<file path="src/rtl/bcd_pkg.sv">
// Shared types and constants for the BCD operand entry slice.
// Holds the digit type, BCD limits and the key debounce FSM states.
package bcd_pkg;

    typedef logic [3:0] bcd_digit_t;

    localparam bcd_digit_t BCD_MAX    = 4'd9;
    localparam int         NUM_DIGITS = 3;

    typedef enum logic [1:0] {
        ST_IDLE,
        ST_PRESS_DB,
        ST_HELD,
        ST_RELEASE_DB
    } db_state_e;

endpackage

</file>
<file path="src/rtl/bcd_digit_entry_key_debounce.sv">
// Key synchronizers and press/release debounce FSM.
// Ports: clk_i, rst_ni (sync, active-low), raw key lines in;
// commit_o (one-cycle, combinational from registered state) and the
// synchronized key snapshot (bcd_o, act_o, sign_o, clr_o, ent_o) out.
module key_debounce
    import bcd_pkg::*;
#(
    parameter int unsigned DEBOUNCE_CYCLES = 4
) (
    input  logic       clk_i,
    input  logic       rst_ni,
    input  bcd_digit_t key_bcd_i,
    input  logic       key_act_i,
    input  logic       sign_key_i,
    input  logic       clr_key_i,
    input  logic       ent_key_i,
    output logic       commit_o,
    output bcd_digit_t bcd_o,
    output logic       act_o,
    output logic       sign_o,
    output logic       clr_o,
    output logic       ent_o
);

    // key line order: {ent, clr, sign, act}
    logic [3:0] k1_q, k2_q;
    bcd_digit_t b1_q, b2_q;
    db_state_e  state_q, state_d;
    logic [7:0] cnt_q, cnt_d;
    logic       any_key;
    logic       done;

    always_ff @(posedge clk_i) begin
        if (!rst_ni) begin
            k1_q    <= '0;
            k2_q    <= '0;
            b1_q    <= '0;
            b2_q    <= '0;
            state_q <= ST_IDLE;
            cnt_q   <= '0;
        end else begin
            k1_q    <= {ent_key_i, clr_key_i, sign_key_i, key_act_i};
            k2_q    <= k1_q;
            b1_q    <= key_bcd_i;
            b2_q    <= b1_q;
            state_q <= state_d;
            cnt_q   <= cnt_d;
        end
    end

    assign any_key = |k2_q;
    // Counter is 0 in IDLE/HELD, so this also covers DEBOUNCE_CYCLES=1
    assign done    = ({1'b0, cnt_q} + 9'd1) == 9'(DEBOUNCE_CYCLES);

    always_comb begin
        state_d  = state_q;
        cnt_d    = cnt_q;
        commit_o = 1'b0;
        unique case (state_q)
            ST_IDLE, ST_PRESS_DB: begin
                if (!any_key) begin
                    state_d = ST_IDLE;
                    cnt_d   = '0;
                end else if (done) begin
                    state_d  = ST_HELD;
                    cnt_d    = '0;
                    commit_o = 1'b1;
                end else begin
                    state_d = ST_PRESS_DB;
                    cnt_d   = cnt_q + 8'd1;
                end
            end
            ST_HELD, ST_RELEASE_DB: begin
                if (any_key) begin
                    state_d = ST_HELD;
                    cnt_d   = '0;
                end else if (done) begin
                    state_d = ST_IDLE;
                    cnt_d   = '0;
                end else begin
                    state_d = ST_RELEASE_DB;
                    cnt_d   = cnt_q + 8'd1;
                end
            end
            default: begin
                state_d = ST_IDLE;
                cnt_d   = '0;
            end
        endcase
    end

    assign bcd_o  = b2_q;
    assign act_o  = k2_q[0];
    assign sign_o = k2_q[1];
    assign clr_o  = k2_q[2];
    assign ent_o  = k2_q[3];

endmodule

</file>
<file path="src/rtl/bcd_digit_entry.sv">
// Signed 3-digit BCD operand entry: debounced keys build an operand.
// Ports: clk, rst_n (sync, active-low), key_bcd/key_act/sign_key/
// clr_key/ent_key in; entry_*, digit_cnt, op_*, op_valid, err out.
module bcd_digit_entry #(
    parameter int unsigned DEBOUNCE_CYCLES = 4,
    parameter int          NUM_DIGITS      = 3
) (
    input  logic                    clk,
    input  logic                    rst_n,
    input  logic [3:0]              key_bcd,
    input  logic                    key_act,
    input  logic                    sign_key,
    input  logic                    clr_key,
    input  logic                    ent_key,
    output logic [NUM_DIGITS*4-1:0] entry_digits,
    output logic                    entry_sign,
    output logic [1:0]              digit_cnt,
    output logic [NUM_DIGITS*4-1:0] op_digits,
    output logic                    op_sign,
    output logic                    op_valid,
    output logic                    err
);

    import bcd_pkg::*;

    localparam int W = NUM_DIGITS * 4;

    logic         commit;
    bcd_digit_t   s_bcd;
    logic         s_act, s_sign, s_clr, s_ent;

    logic [W-1:0] ed_q, ed_d, od_q, od_d;
    logic         es_q, es_d, os_q, os_d;
    logic [1:0]   dc_q, dc_d;
    logic         ov_q, ov_d, er_q, er_d;

    key_debounce #(
        .DEBOUNCE_CYCLES(DEBOUNCE_CYCLES)
    ) u_db (
        .clk_i     (clk),
        .rst_ni    (rst_n),
        .key_bcd_i (key_bcd),
        .key_act_i (key_act),
        .sign_key_i(sign_key),
        .clr_key_i (clr_key),
        .ent_key_i (ent_key),
        .commit_o  (commit),
        .bcd_o     (s_bcd),
        .act_o     (s_act),
        .sign_o    (s_sign),
        .clr_o     (s_clr),
        .ent_o     (s_ent)
    );

    always_ff @(posedge clk) begin
        if (!rst_n) begin
            ed_q <= '0;
            es_q <= 1'b0;
            dc_q <= '0;
            od_q <= '0;
            os_q <= 1'b0;
            ov_q <= 1'b0;
            er_q <= 1'b0;
        end else begin
            ed_q <= ed_d;
            es_q <= es_d;
            dc_q <= dc_d;
            od_q <= od_d;
            os_q <= os_d;
            ov_q <= ov_d;
            er_q <= er_d;
        end
    end

    // Action priority: clear > enter > sign > digit
    always_comb begin
        ed_d = ed_q;
        es_d = es_q;
        dc_d = dc_q;
        od_d = od_q;
        os_d = os_q;
        ov_d = 1'b0;
        er_d = 1'b0;
        if (commit) begin
            if (s_clr) begin
                ed_d = '0;
                es_d = 1'b0;
                dc_d = '0;
            end else if (s_ent) begin
                od_d = ed_q;
                // a typed -000 goes out as +000
                os_d = es_q && (ed_q != '0);
                ov_d = 1'b1;
                ed_d = '0;
                es_d = 1'b0;
                dc_d = '0;
            end else if (s_sign) begin
                es_d = !es_q;
            end else if (s_act) begin
                if (s_bcd > BCD_MAX) begin
                    er_d = 1'b1;
                end else if (dc_q == 2'(NUM_DIGITS)) begin
                    er_d = 1'b1;
                end else begin
                    ed_d = {ed_q[W-5:0], s_bcd};
                    dc_d = dc_q + 2'd1;
                end
            end
        end
    end

    assign entry_digits = ed_q;
    assign entry_sign   = es_q;
    assign digit_cnt    = dc_q;
    assign op_digits    = od_q;
    assign op_sign      = os_q;
    assign op_valid     = ov_q;
    assign err          = er_q;

endmodule
</file>
<file path="config.mk">
export PLATFORM = ihp-sg13g2
export DESIGN_NAME = bcd_digit_entry
export DESIGN_NICKNAME = d
export VERILOG_FILES = /design/src/rtl/bcd_pkg.sv /design/src/rtl/bcd_digit_entry_key_debounce.sv /design/src/rtl/bcd_digit_entry.sv
export SDC_FILE = /design/constraint.sdc
export NUM_CORES = 1
export LEC_CHECK = 0
export ABC_AREA = 1
export BUFFER_PORTS_ARGS = -buffer_cell sg13g2_buf_2
export CAP_MARGIN = 20
export CELL_PAD_IN_SITES_DETAIL_PLACEMENT = 0
export CELL_PAD_IN_SITES_GLOBAL_PLACEMENT = 1
export CORE_MARGIN = 20
export CORE_UTILIZATION = 45
export CTS_CLUSTER_SIZE = 6
export DETAILED_ROUTE_END_ITERATION = 8
export PLACE_DENSITY = 0.86
export REMOVE_ABC_BUFFERS = 1
export SYNTH_ARGS = -nofsm -noshare
export SYNTH_HDL_FRONTEND = slang
export SYNTH_SLANG_ARGS = --single-unit
</file>
<file path="constraint.sdc">
create_clock -name clk -period 1.4 [get_ports clk]
set_input_delay 0.07 -clock clk [delete_from_list [all_inputs] [get_ports clk]]
set_output_delay 0.07 -clock clk [all_outputs]
set_load 0.02 [all_outputs]
</file>
==> flow_summary.ini, run 1 <==
[global_routing]
grt_max_degree = 9
grt_pass1_vias = 1946
grt_overflow = 0
grt_first_pass_wirelength_mm = 11.7
antenna_found_initial = 0
grt_use_total = 0.0525

[setup_path]
cp_max_fo = 8
cp.required_ns = 1.52
crit_family = simple AND/OR/NAND/NOR gates
critPathMaxStageDelay_ns = 0.20
critical_path.slowest_cell = dfrbpq_2
crit_type = flip-flop to flip-flop
cp_cell_sequence = nand3_1 -> nor3_2 -> nand4_1 -> nand2_2 -> nand4_1 -> buf_4 -> inv_4 -> buf_8 -> nand3_1 -> nand2_1
path_buf_inv = 3
cp-start-kind = flip-flop
cp-end-kind = flip-flop
arrival_ns = 1.41

[floorplanning]
ios = 40
num_tap_cells = 0
die-area_um2 = 20100
initial_utilization = 0.468
die_y_um = 142
placementRows = 26
core_um2 = 9950
die_w_um = 142

[detailed_routing]
drc_errors = 0
antenna_left = 0
vias = 1917
dr.pass1.iters = 4
avgViaCountPerCell = 4.72
wirelength_mm = 7.29
drt_iter0_markers = 110
post_drt_wl_per_cell_um = 18.0

[finish]
antenna_cells = 0
mostFrequentLayoutCells = tiehi (55), dfrbpq_1 (52), nand2_1 (46)
area_delta_synth_final_pct = 23.8
final_common_cell = tiehi
fill_cells = 562
nNetsFinal = 417
drive_gt1_frac = 0.234

[worst_hold_path]
hold_path.class = input pin to flip-flop

[synth]
synth_cells = 276
ys_top_cells_by_area = dfrbpq_1 (58%), nand2_1 (7.2%), nand3_1 (5.5%)
synth_area_um2 = 4650
synth_top_area_cell = dfrbpq_1
yosys.area.top_type_share = 0.579
syn_avg_cell_area_um2 = 16.9
yosys_warnings = 1
synthDistinctLibCells = 25
yosysSeqAreaShare = 0.579
ys_ff_latch = 55

[sta]
hold_violations = 0
finalMaxSlewViolations = 0
tns_ns = 0
drv_fanout = 0
fin_crit_sh = 0.925
clock_skew_ns = 0.00672
finalSetupViolCount = 0
worstMarginPinSlew_ns = 0.274
min_period_ns = 1.30
clock.fmax_mhz = 772
rsz0062_at_grt = true
relSlewSlack = 0.891

[clock_tree]
clockBufferDepth = 2
clk_latency_ns = 0.23
clk_pin_slew_ns = 0.05
clock-sinks = 55
cts-root-buf = buf_4
cts-htree-levels = 3
cts_tree = built
numCtsBuffers = 9

[placed_design]
place_hpwl_mm = 5.40
io_buffer_count = 39
place.gp.congestion = 0.489

[pwr]
power-per-cell-area_nw_per_um2 = 486
power_leakage_uw = 0.288
power_uw = 2800
ir_drop_uv = 4820

[run]
maxCapViolCount = 0

[run_status]
status = completed
-- worst min-delay path, cell delays in order --
cell     delay, ns
buf_2         0.10
o21ai_1       0.14
nor3_1        0.06
-- path summary, 6_finish.rpt --
path | end | from | slack (ns) | cells after the start
max reg2reg | entry_digits[5]$_SDFFE_PN0P_ | u_db.cnt_q[2]$_SDFF_PN0_ | 0.10 | 10
min reg2reg | u_db.k2_q[3]$_SDFF_PN0_ | u_db.k1_q[3]$_SDFF_PN0_ | 0.25 | 2
max | entry_digits[5]$_SDFFE_PN0P_ | u_db.cnt_q[2]$_SDFF_PN0_ | 0.10 | 10
min | u_db.cnt_q[3]$_SDFF_PN0_ | rst_n | 0.17 | 3
-- registers in the layout, summed over array words and instances, names as in the netlist --
| register | cells |
|---|---|
| entry_digits | 12 |
| op_digits | 12 |
| u_db.cnt_q | 8 |
| u_db.b1_q | 4 |
| u_db.bcd_o | 4 |
| u_db.k1_q | 4 |
| u_db.k2_q | 4 |
| digit_cnt | 2 |
| entry_sign | 1 |
| err | 1 |
| op_sign | 1 |
| op_valid | 1 |
| u_db.state_q | 1 |
-- through the flow --
stage,hold WS [ns],cell area (µm²),std cells,setup slack (ns),utilization
floorplan,0.149,4840,317,-0.638,-
global route,0.163,5760,406,-0.0453,0.579
finish,0.170,5760,406,0.105,0.579
detailed placement,0.219,5380,376,0.0252,0.540
CTS,0.160,5640,394,0.00428,0.567
global placement,0.217,5380,376,0.0896,0.540
-- cell type report --
cell class                      instances  area [µm²]  share of cell area
Clock buffer                            9         131              0.0227
Clock inverter                          1        5.44            0.000945
Inverter                               33         185              0.0321
Multi-Input combinational cell        174        1570               0.272
Sequential cell                        55        2700               0.469
Tie cell                               55         399              0.0693
Timing Repair Buffer                   79         777               0.135
-- Yosys cell counts --
library cell   n
buf_16         1
inv_1         32
nand3_1       28
nor3_2         1
nand3b_1       1
nor2_2        18
dfrbpq_1      55
nand2_1       46
buf_2          3
nand2_2        9
buf_8          3
tiehi          1
nand4_1        4
a21oi_1        7
nor2b_1        1
nor4_1         4
nor3_1         5
xnor2_1        1
buf_1          4
inv_4          1
nand2b_2       7
o21ai_1        7
buf_4          2
nand2b_1       9
nor2_1        26
-- logic make-up after synthesis --
logic type	count (synthesis)	synth area share
other	1	0.00156
buffers and inverters	46	0.0830
DFF	55	0.579
and+or+nand+nor	159	0.306
xor gates and xnor gates	1	0.00312
AOI/OAI and AO/OA	14	0.0273
-- where the power goes --
group / switching, µW / internal (µW) / total, µW
Combinational: 63.4 / 35.2 / 98.7
Sequential: 6.16 / 2140 / 2150
Clock: 314 / 239 / 553
-- per-layer routing --
metal / up-vias / global-route usage / wire length, µm
Metal5: - / 0 / 0
Metal4: 0 / 0 / 210
Metal3: 39 / 0.0791 / 3060
Metal2: 763 / 0.138 / 4020
Metal1: 1115 / - / -
-- what timing repair did --
| item | CTS | global route |
|---|---|---|
| endpoints found under the hold margin | 8 | 0 |
| setup buffers | 0 | 12 |
| gates resized for setup | 0 | 10 |
| setup endpoints to repair | 0 | 25 |
| hold buffers | 8 | 0 |
No activity file was read; power rests on OpenSTA's default activity.
==> run 2, diff against run 1 <==
==> constraint.sdc (replaced) <==
create_clock -name clk -period 1.3 [get_ports clk]
set_input_delay 0.065 -clock clk [delete_from_list [all_inputs] [get_ports clk]]
set_output_delay 0.065 -clock clk [all_outputs]
set_load 0.02 [all_outputs]
==> run 2 against run 1 <==
Compared with the run above: critical endpoint is now digit_cnt[1]$_SDFFE_PN0P_; largest power group unchanged; first-iteration DRC count decreased by 20%; routed wire length up 2.4%; register-to-register slack worse by 0.11 ns; the flow now finishes with violations (setup timing); die area unchanged; final area increased by 3.3%.
==> flow_summary.ini, run 2 (synthesis results as in run 1) <==
[sta]
worstMarginPinSlew_ns = 0.222
worst_slack_ns = -0.000797
finalSetupViolCount = 1
drv_fanout = 0
relSlewSlack = 0.911
clock.fmax_mhz = 769
hold_violations = 0
clock_skew_ns = 0.00828
rsz0062_at_grt = true
min_period_ns = 1.30
finalMaxSlewViolations = 0
fin_crit_sh = 1.00

[global_routing]
grt_use_total = 0.0526
grt_first_pass_wirelength_mm = 11.9
antenna_found_initial = 0
grt_pass1_vias = 2035
grt_max_degree = 9
grt_overflow = 0

[worst_hold_path]
holdPathStages = 3
hold_path.class = input pin to flip-flop

[detailed_routing]
drt_iter0_markers = 88
avgViaCountPerCell = 4.77
metal3WireLength_mm = 3.10
antenna_left = 0
dr.pass1.iters = 4
dr.max_layer_used = Metal4
drt-metal2-wl_mm = 4.19
post_drt_wl_per_cell_um = 17.8
vias = 2005
wl_metal4_um = 169
drc_errors = 0
wirelength_mm = 7.46

[clock_tree]
cts-htree-levels = 3
numCtsBuffers = 9
clockBufferDepth = 2
clk_latency_ns = 0.23
cts-root-buf = buf_4
cts_tree = built
clock-sinks = 55
clk_pin_slew_ns = 0.05

[setup_path]
cp_max_fo = 7
arrival_ns = 1.41
critical_path.slowest_cell = dfrbpq_2
crit_type = flip-flop to flip-flop
cp.required_ns = 1.41
cp-end-kind = flip-flop
path_buf_inv = 2
cp-start-kind = flip-flop
crit_family = simple AND/OR/NAND/NOR gates
critPathMaxStageDelay_ns = 0.20
reg2regPathDepth = 10
path_depth = 10
cp_cell_sequence = nand3_1 -> buf_1 -> nor3_2 -> nand4_1 -> nand2_2 -> buf_2 -> nand2_2 -> nor2_2 -> nand3_1 -> a21oi_1

[finish]
area_delta_synth_final_pct = 28.0
final_common_cell = tiehi
stdcell_count = 420
multi_input_area_um2 = 1600
mostFrequentLayoutCells = tiehi (55), dfrbpq_1 (53), nand2_1 (46)
antenna_cells = 0
drive_gt1_frac = 0.248
seq_area_um2 = 2700
fill_cells = 533
nNetsFinal = 431

[pwr]
power_uw = 3020
ir_drop_uv = 5170
power-per-cell-area_nw_per_um2 = 507
power_leakage_uw = 0.280

[run_status]
violations = setup timing
status = finished, violations left

[floorplanning]
placementRows = 26
die_y_um = 142
initial_utilization = 0.468
die_w_um = 142
core_um2 = 9950
die-area_um2 = 20100
ios = 40
num_tap_cells = 0

[placed_design]
place.gp.congestion = 0.490
io_buffer_count = 39
place_inst = 381
place_hpwl_mm = 5.54

[run]
maxCapViolCount = 0
[run 2: where the power goes]
part | total (µW) | internal, µW | switching (µW)
logic | 110 | 40.4 | 69.6
clock network | 597 | 258 | 339
registers | 2310 | 2310 | 6.12
[run 2: repair_timing]
item	4_1_cts	5_1_grt
setup buffers	14	9
pin swaps	6	8
setup endpoints to repair	24	34
gates cloned	0	0
gates resized for setup	13	9
hold buffers	8	0
hold endpoints to repair	8	0
[run 2: final cells by class]
class,count,share of cell area
clock inverter,1,0.000914
multi-input combinational,174,0.269
timing repair buffer,93,0.157
tie,55,0.0670
clock buffer,9,0.0219
inverter,33,0.0311
sequential,55,0.453
[run 2: worst register-to-register path, stage by stage, from the launching register on]
cell      delay, ns
dfrbpq_2       0.20
nand3_1        0.09
buf_1          0.09
nor3_2         0.11
nand4_1        0.15
nand2_2        0.06
buf_2          0.08
nand2_2        0.05
nor2_2         0.14
nand3_1        0.12
a21oi_1        0.08
[run 2: worst paths after layout]
path | to | start | slack [ns]
worst max register to register | digit_cnt[1]$_SDFFE_PN0P_ | u_db.cnt_q[1]$_SDFF_PN0_ | -0.0008
worst min register to register | u_db.bcd_o[3]$_SDFF_PN0_ | u_db.b1_q[3]$_SDFF_PN0_ | 0.26
worst min-delay path | entry_digits[7]$_SDFFE_PN0P_ | rst_n | 0.09
worst max-delay path | digit_cnt[1]$_SDFFE_PN0P_ | u_db.cnt_q[1]$_SDFF_PN0_ | -0.0008
[run 2: through the flow]
step | TNS (ns) | utilization | setup WS [ns] | hold WS (ns) | instance area, µm²
after floorplan | -12.10 | - | -0.738 | 0.144 | 4840
after global placement | 0 | 0.544 | 0.0476 | 0.213 | 5420
after detailed placement | -0.384 | 0.544 | -0.0523 | 0.214 | 5420
after CTS | -0.0788 | 0.588 | -0.0157 | 0.0726 | 5850
after global routing | -2.52 | 0.598 | -0.112 | 0.0870 | 5950
final | -0.000797 | 0.598 | -0.000797 | 0.0850 | 5950
[run 2: per-layer routing]
layer	global-route usage	vias to the layer above
Metal5	0	-
Metal4	0	0
Metal3	0.0784	33
Metal2	0.140	829
Metal1	-	1143
==> run 3, diff against run 2 <==
--- a/config.mk
+++ b/config.mk
@@ -11,10 +11,10 @@
 export CELL_PAD_IN_SITES_DETAIL_PLACEMENT = 0
 export CELL_PAD_IN_SITES_GLOBAL_PLACEMENT = 1
 export CORE_MARGIN = 20
-export CORE_UTILIZATION = 45
+export CORE_UTILIZATION = 43
 export CTS_CLUSTER_SIZE = 6
 export DETAILED_ROUTE_END_ITERATION = 8
-export PLACE_DENSITY = 0.86
+export PLACE_DENSITY = 0.83
 export REMOVE_ABC_BUFFERS = 1
 export SYNTH_ARGS = -nofsm -noshare
 export SYNTH_HDL_FRONTEND = slang
==> run 3 against run 2 <==
Compared with the run above: the run still ends with setup timing unresolved; flip-flop and latch count did not move; via count fell by 3.2%; sequential share of layout area rose by 0.33 points; routed wire length fell by 4.2%; combinational power barely moved; global-route usage fell by 0.37 points; core utilization fell by 1.8 points; setup slack barely moved; fmax barely moved; clock skew fell by 0.0049 ns; critical path depth did not move; critical path type unchanged.
==> flow_summary.ini, run 3 (synthesis results as in run 1) <==
[sta]
hold_violations = 0
finalMaxSlewViolations = 0
finalSetupViolCount = 1
drv_fanout = 0
clock.fmax_mhz = 769
worstMarginPinSlew_ns = 0.388
clock_skew_ns = 0.00342
min_period_ns = 1.30
worst_slack_ns = -0.000625
rsz0062_at_grt = true
fin_crit_sh = 1.00
relSlewSlack = 0.845

[setup_path]
cp_max_fo = 8
critPathMaxStageDelay_ns = 0.19
cp_cell_sequence = nand3_1 -> nor3_2 -> nand4_1 -> nand2_2 -> nand4_1 -> buf_8 -> buf_16 -> nand2b_1 -> nand2_1 -> nor2_1
crit_type = flip-flop to flip-flop
reg2regPathDepth = 10
cp.required_ns = 1.42
worst-r2r-setup-slack_ns = -0.0006
reg2reg_to = op_digits[4]$_SDFFE_PN0P_
cp-end-kind = flip-flop
arrival_ns = 1.42
cp-start-kind = flip-flop
critical_path.slowest_cell = dfrbpq_2
crit_end = op_digits[4]$_SDFFE_PN0P_
r2r-start = u_db.cnt_q[1]$_SDFF_PN0_
worst_path_most_repeated_cell = nand4_1
crit_start = u_db.cnt_q[1]$_SDFF_PN0_

[floorplanning]
core_um2 = 10200
die-area_um2 = 20700
initial_utilization = 0.457
placementRows = 26
die_w_um = 144
num_tap_cells = 0
die_y_um = 144
ios = 40

[global_routing]
grt_max_degree = 9
grt_first_pass_wirelength_mm = 11.6
antenna_found_initial = 0
grt_overflow = 0
grt_pass1_vias = 1943
grt_use_total = 0.0489

[clock_tree]
clock-sinks = 55
cts-htree-levels = 3
clk_pin_slew_ns = 0.05
clk_latency_ns = 0.23
numCtsBuffers = 9
clockBufferDepth = 2
cts-root-buf = buf_4
cts_tree = built

[placed_design]
pre_cts_slack_ns = -0.0350
io_buffer_count = 39
place_hpwl_mm = 5.31
dpl_cell_area_um2 = 5450
place.gp.congestion = 0.506

[pwr]
power_leakage_uw = 0.298
power-per-cell-area_nw_per_um2 = 511
ir_drop_uv = 12900
power_uw = 3020

[detailed_routing]
wirelength_mm = 7.15
metal3WireLength_mm = 3.11
drt_iter0_markers = 72
vias = 1941
drt-metal2-wl_mm = 3.86
avgViaCountPerCell = 4.73
drc_errors = 0
dr.pass1.iters = 4
antenna_left = 0
post_drt_wl_per_cell_um = 17.4
wl_metal4_um = 176

[finish]
nNetsFinal = 421
final_core_util = 0.580
antenna_cells = 0
drive_gt1_frac = 0.241
area_delta_synth_final_pct = 27.0
final_area_um2 = 5910
mostFrequentLayoutCells = tiehi (55), dfrbpq_1 (53), nand2_1 (46)
fill_cells = 565
final_common_cell = tiehi

[run]
maxCapViolCount = 0

[worst_hold_path]
hold_path.class = input pin to flip-flop

[run_status]
violations = setup timing
status = finished, violations left
==> run 3: cell types whose count changed in the layout (fill, tap and decap cells not counted), moves of 2 or more <==
cell | before | now
buf_16 | 0 | 2
a21oi_2 | 2 | 0
a21oi_1 | 5 | 7
buf_1 | 34 | 25
==> run 3: what timing repair did <==
action | in CTS | in global routing
hold buffers | 8 | 0
endpoints found under the setup margin | 16 | 28
resized for setup | 3 | 10
setup buffers | 7 | 5
pin swaps | 5 | 9
endpoints found under the hold margin | 8 | 0
==> run 3: critical path, delay by kind of cell, from the launching register on <==
family / cells / cell delay, ns
and+or+nand+nor: 8 / 0.78
DFF: 1 / 0.19
buffers and inverters: 2 / 0.22
==> run 3: worst min path at each step <==
stage                                          end  cells after the start    start  slack, ns
after floorplan            u_db.b1_q[0]$_SDFF_PN0_                      2    rst_n       0.14
final                     u_db.bcd_o[0]$_SDFF_PN0_                      4    rst_n       0.14
after global placement     u_db.k1_q[3]$_SDFF_PN0_                      3  ent_key       0.21
after global routing       u_db.b1_q[0]$_SDFF_PN0_                      4    rst_n       0.14
after CTS                  u_db.b1_q[0]$_SDFF_PN0_                      4    rst_n       0.15
after detailed placement   u_db.k1_q[0]$_SDFF_PN0_                      3  key_act       0.21
==> run 3: metal layers <==
metal	vias to the layer above	part of all wire	GRT usage
Metal2	776	0.54	0.126
Metal4	0	0.025	0
Metal5	-	0	0
Metal1	1126	-	-
Metal3	39	0.44	0.0760
==> run 3: final cells by class <==
type	count	area [µm²]	area share
Tie cell	55	399	0.0675
Clock inverter	1	5.44	0.000921
Timing Repair Buffer	83	913	0.154
Inverter	33	185	0.0313
Clock buffer	9	131	0.0221
Multi-Input combinational cell	174	1580	0.267
Sequential cell	55	2700	0.456
==> run 3: power by group <==
group,switching (µW),internal [µW],total (µW)
combinational,68.8,41.2,110
clock,338,258,596
sequential,5.66,2310,2310
total,413,2610,3020
==> run 3: per-stage QoR <==
| stage | setup TNS [ns] | hold slack, ns | std cells |
|---|---|---|---|
| floorplan | -12.10 | 0.144 | 317 |
| CTS | 0 | 0.146 | 405 |
| finish | -0.000625 | 0.140 | 410 |
| detailed placement | -0.191 | 0.213 | 380 |
| global placement | 0 | 0.212 | 380 |
| global route | -2.11 | 0.141 | 410 |
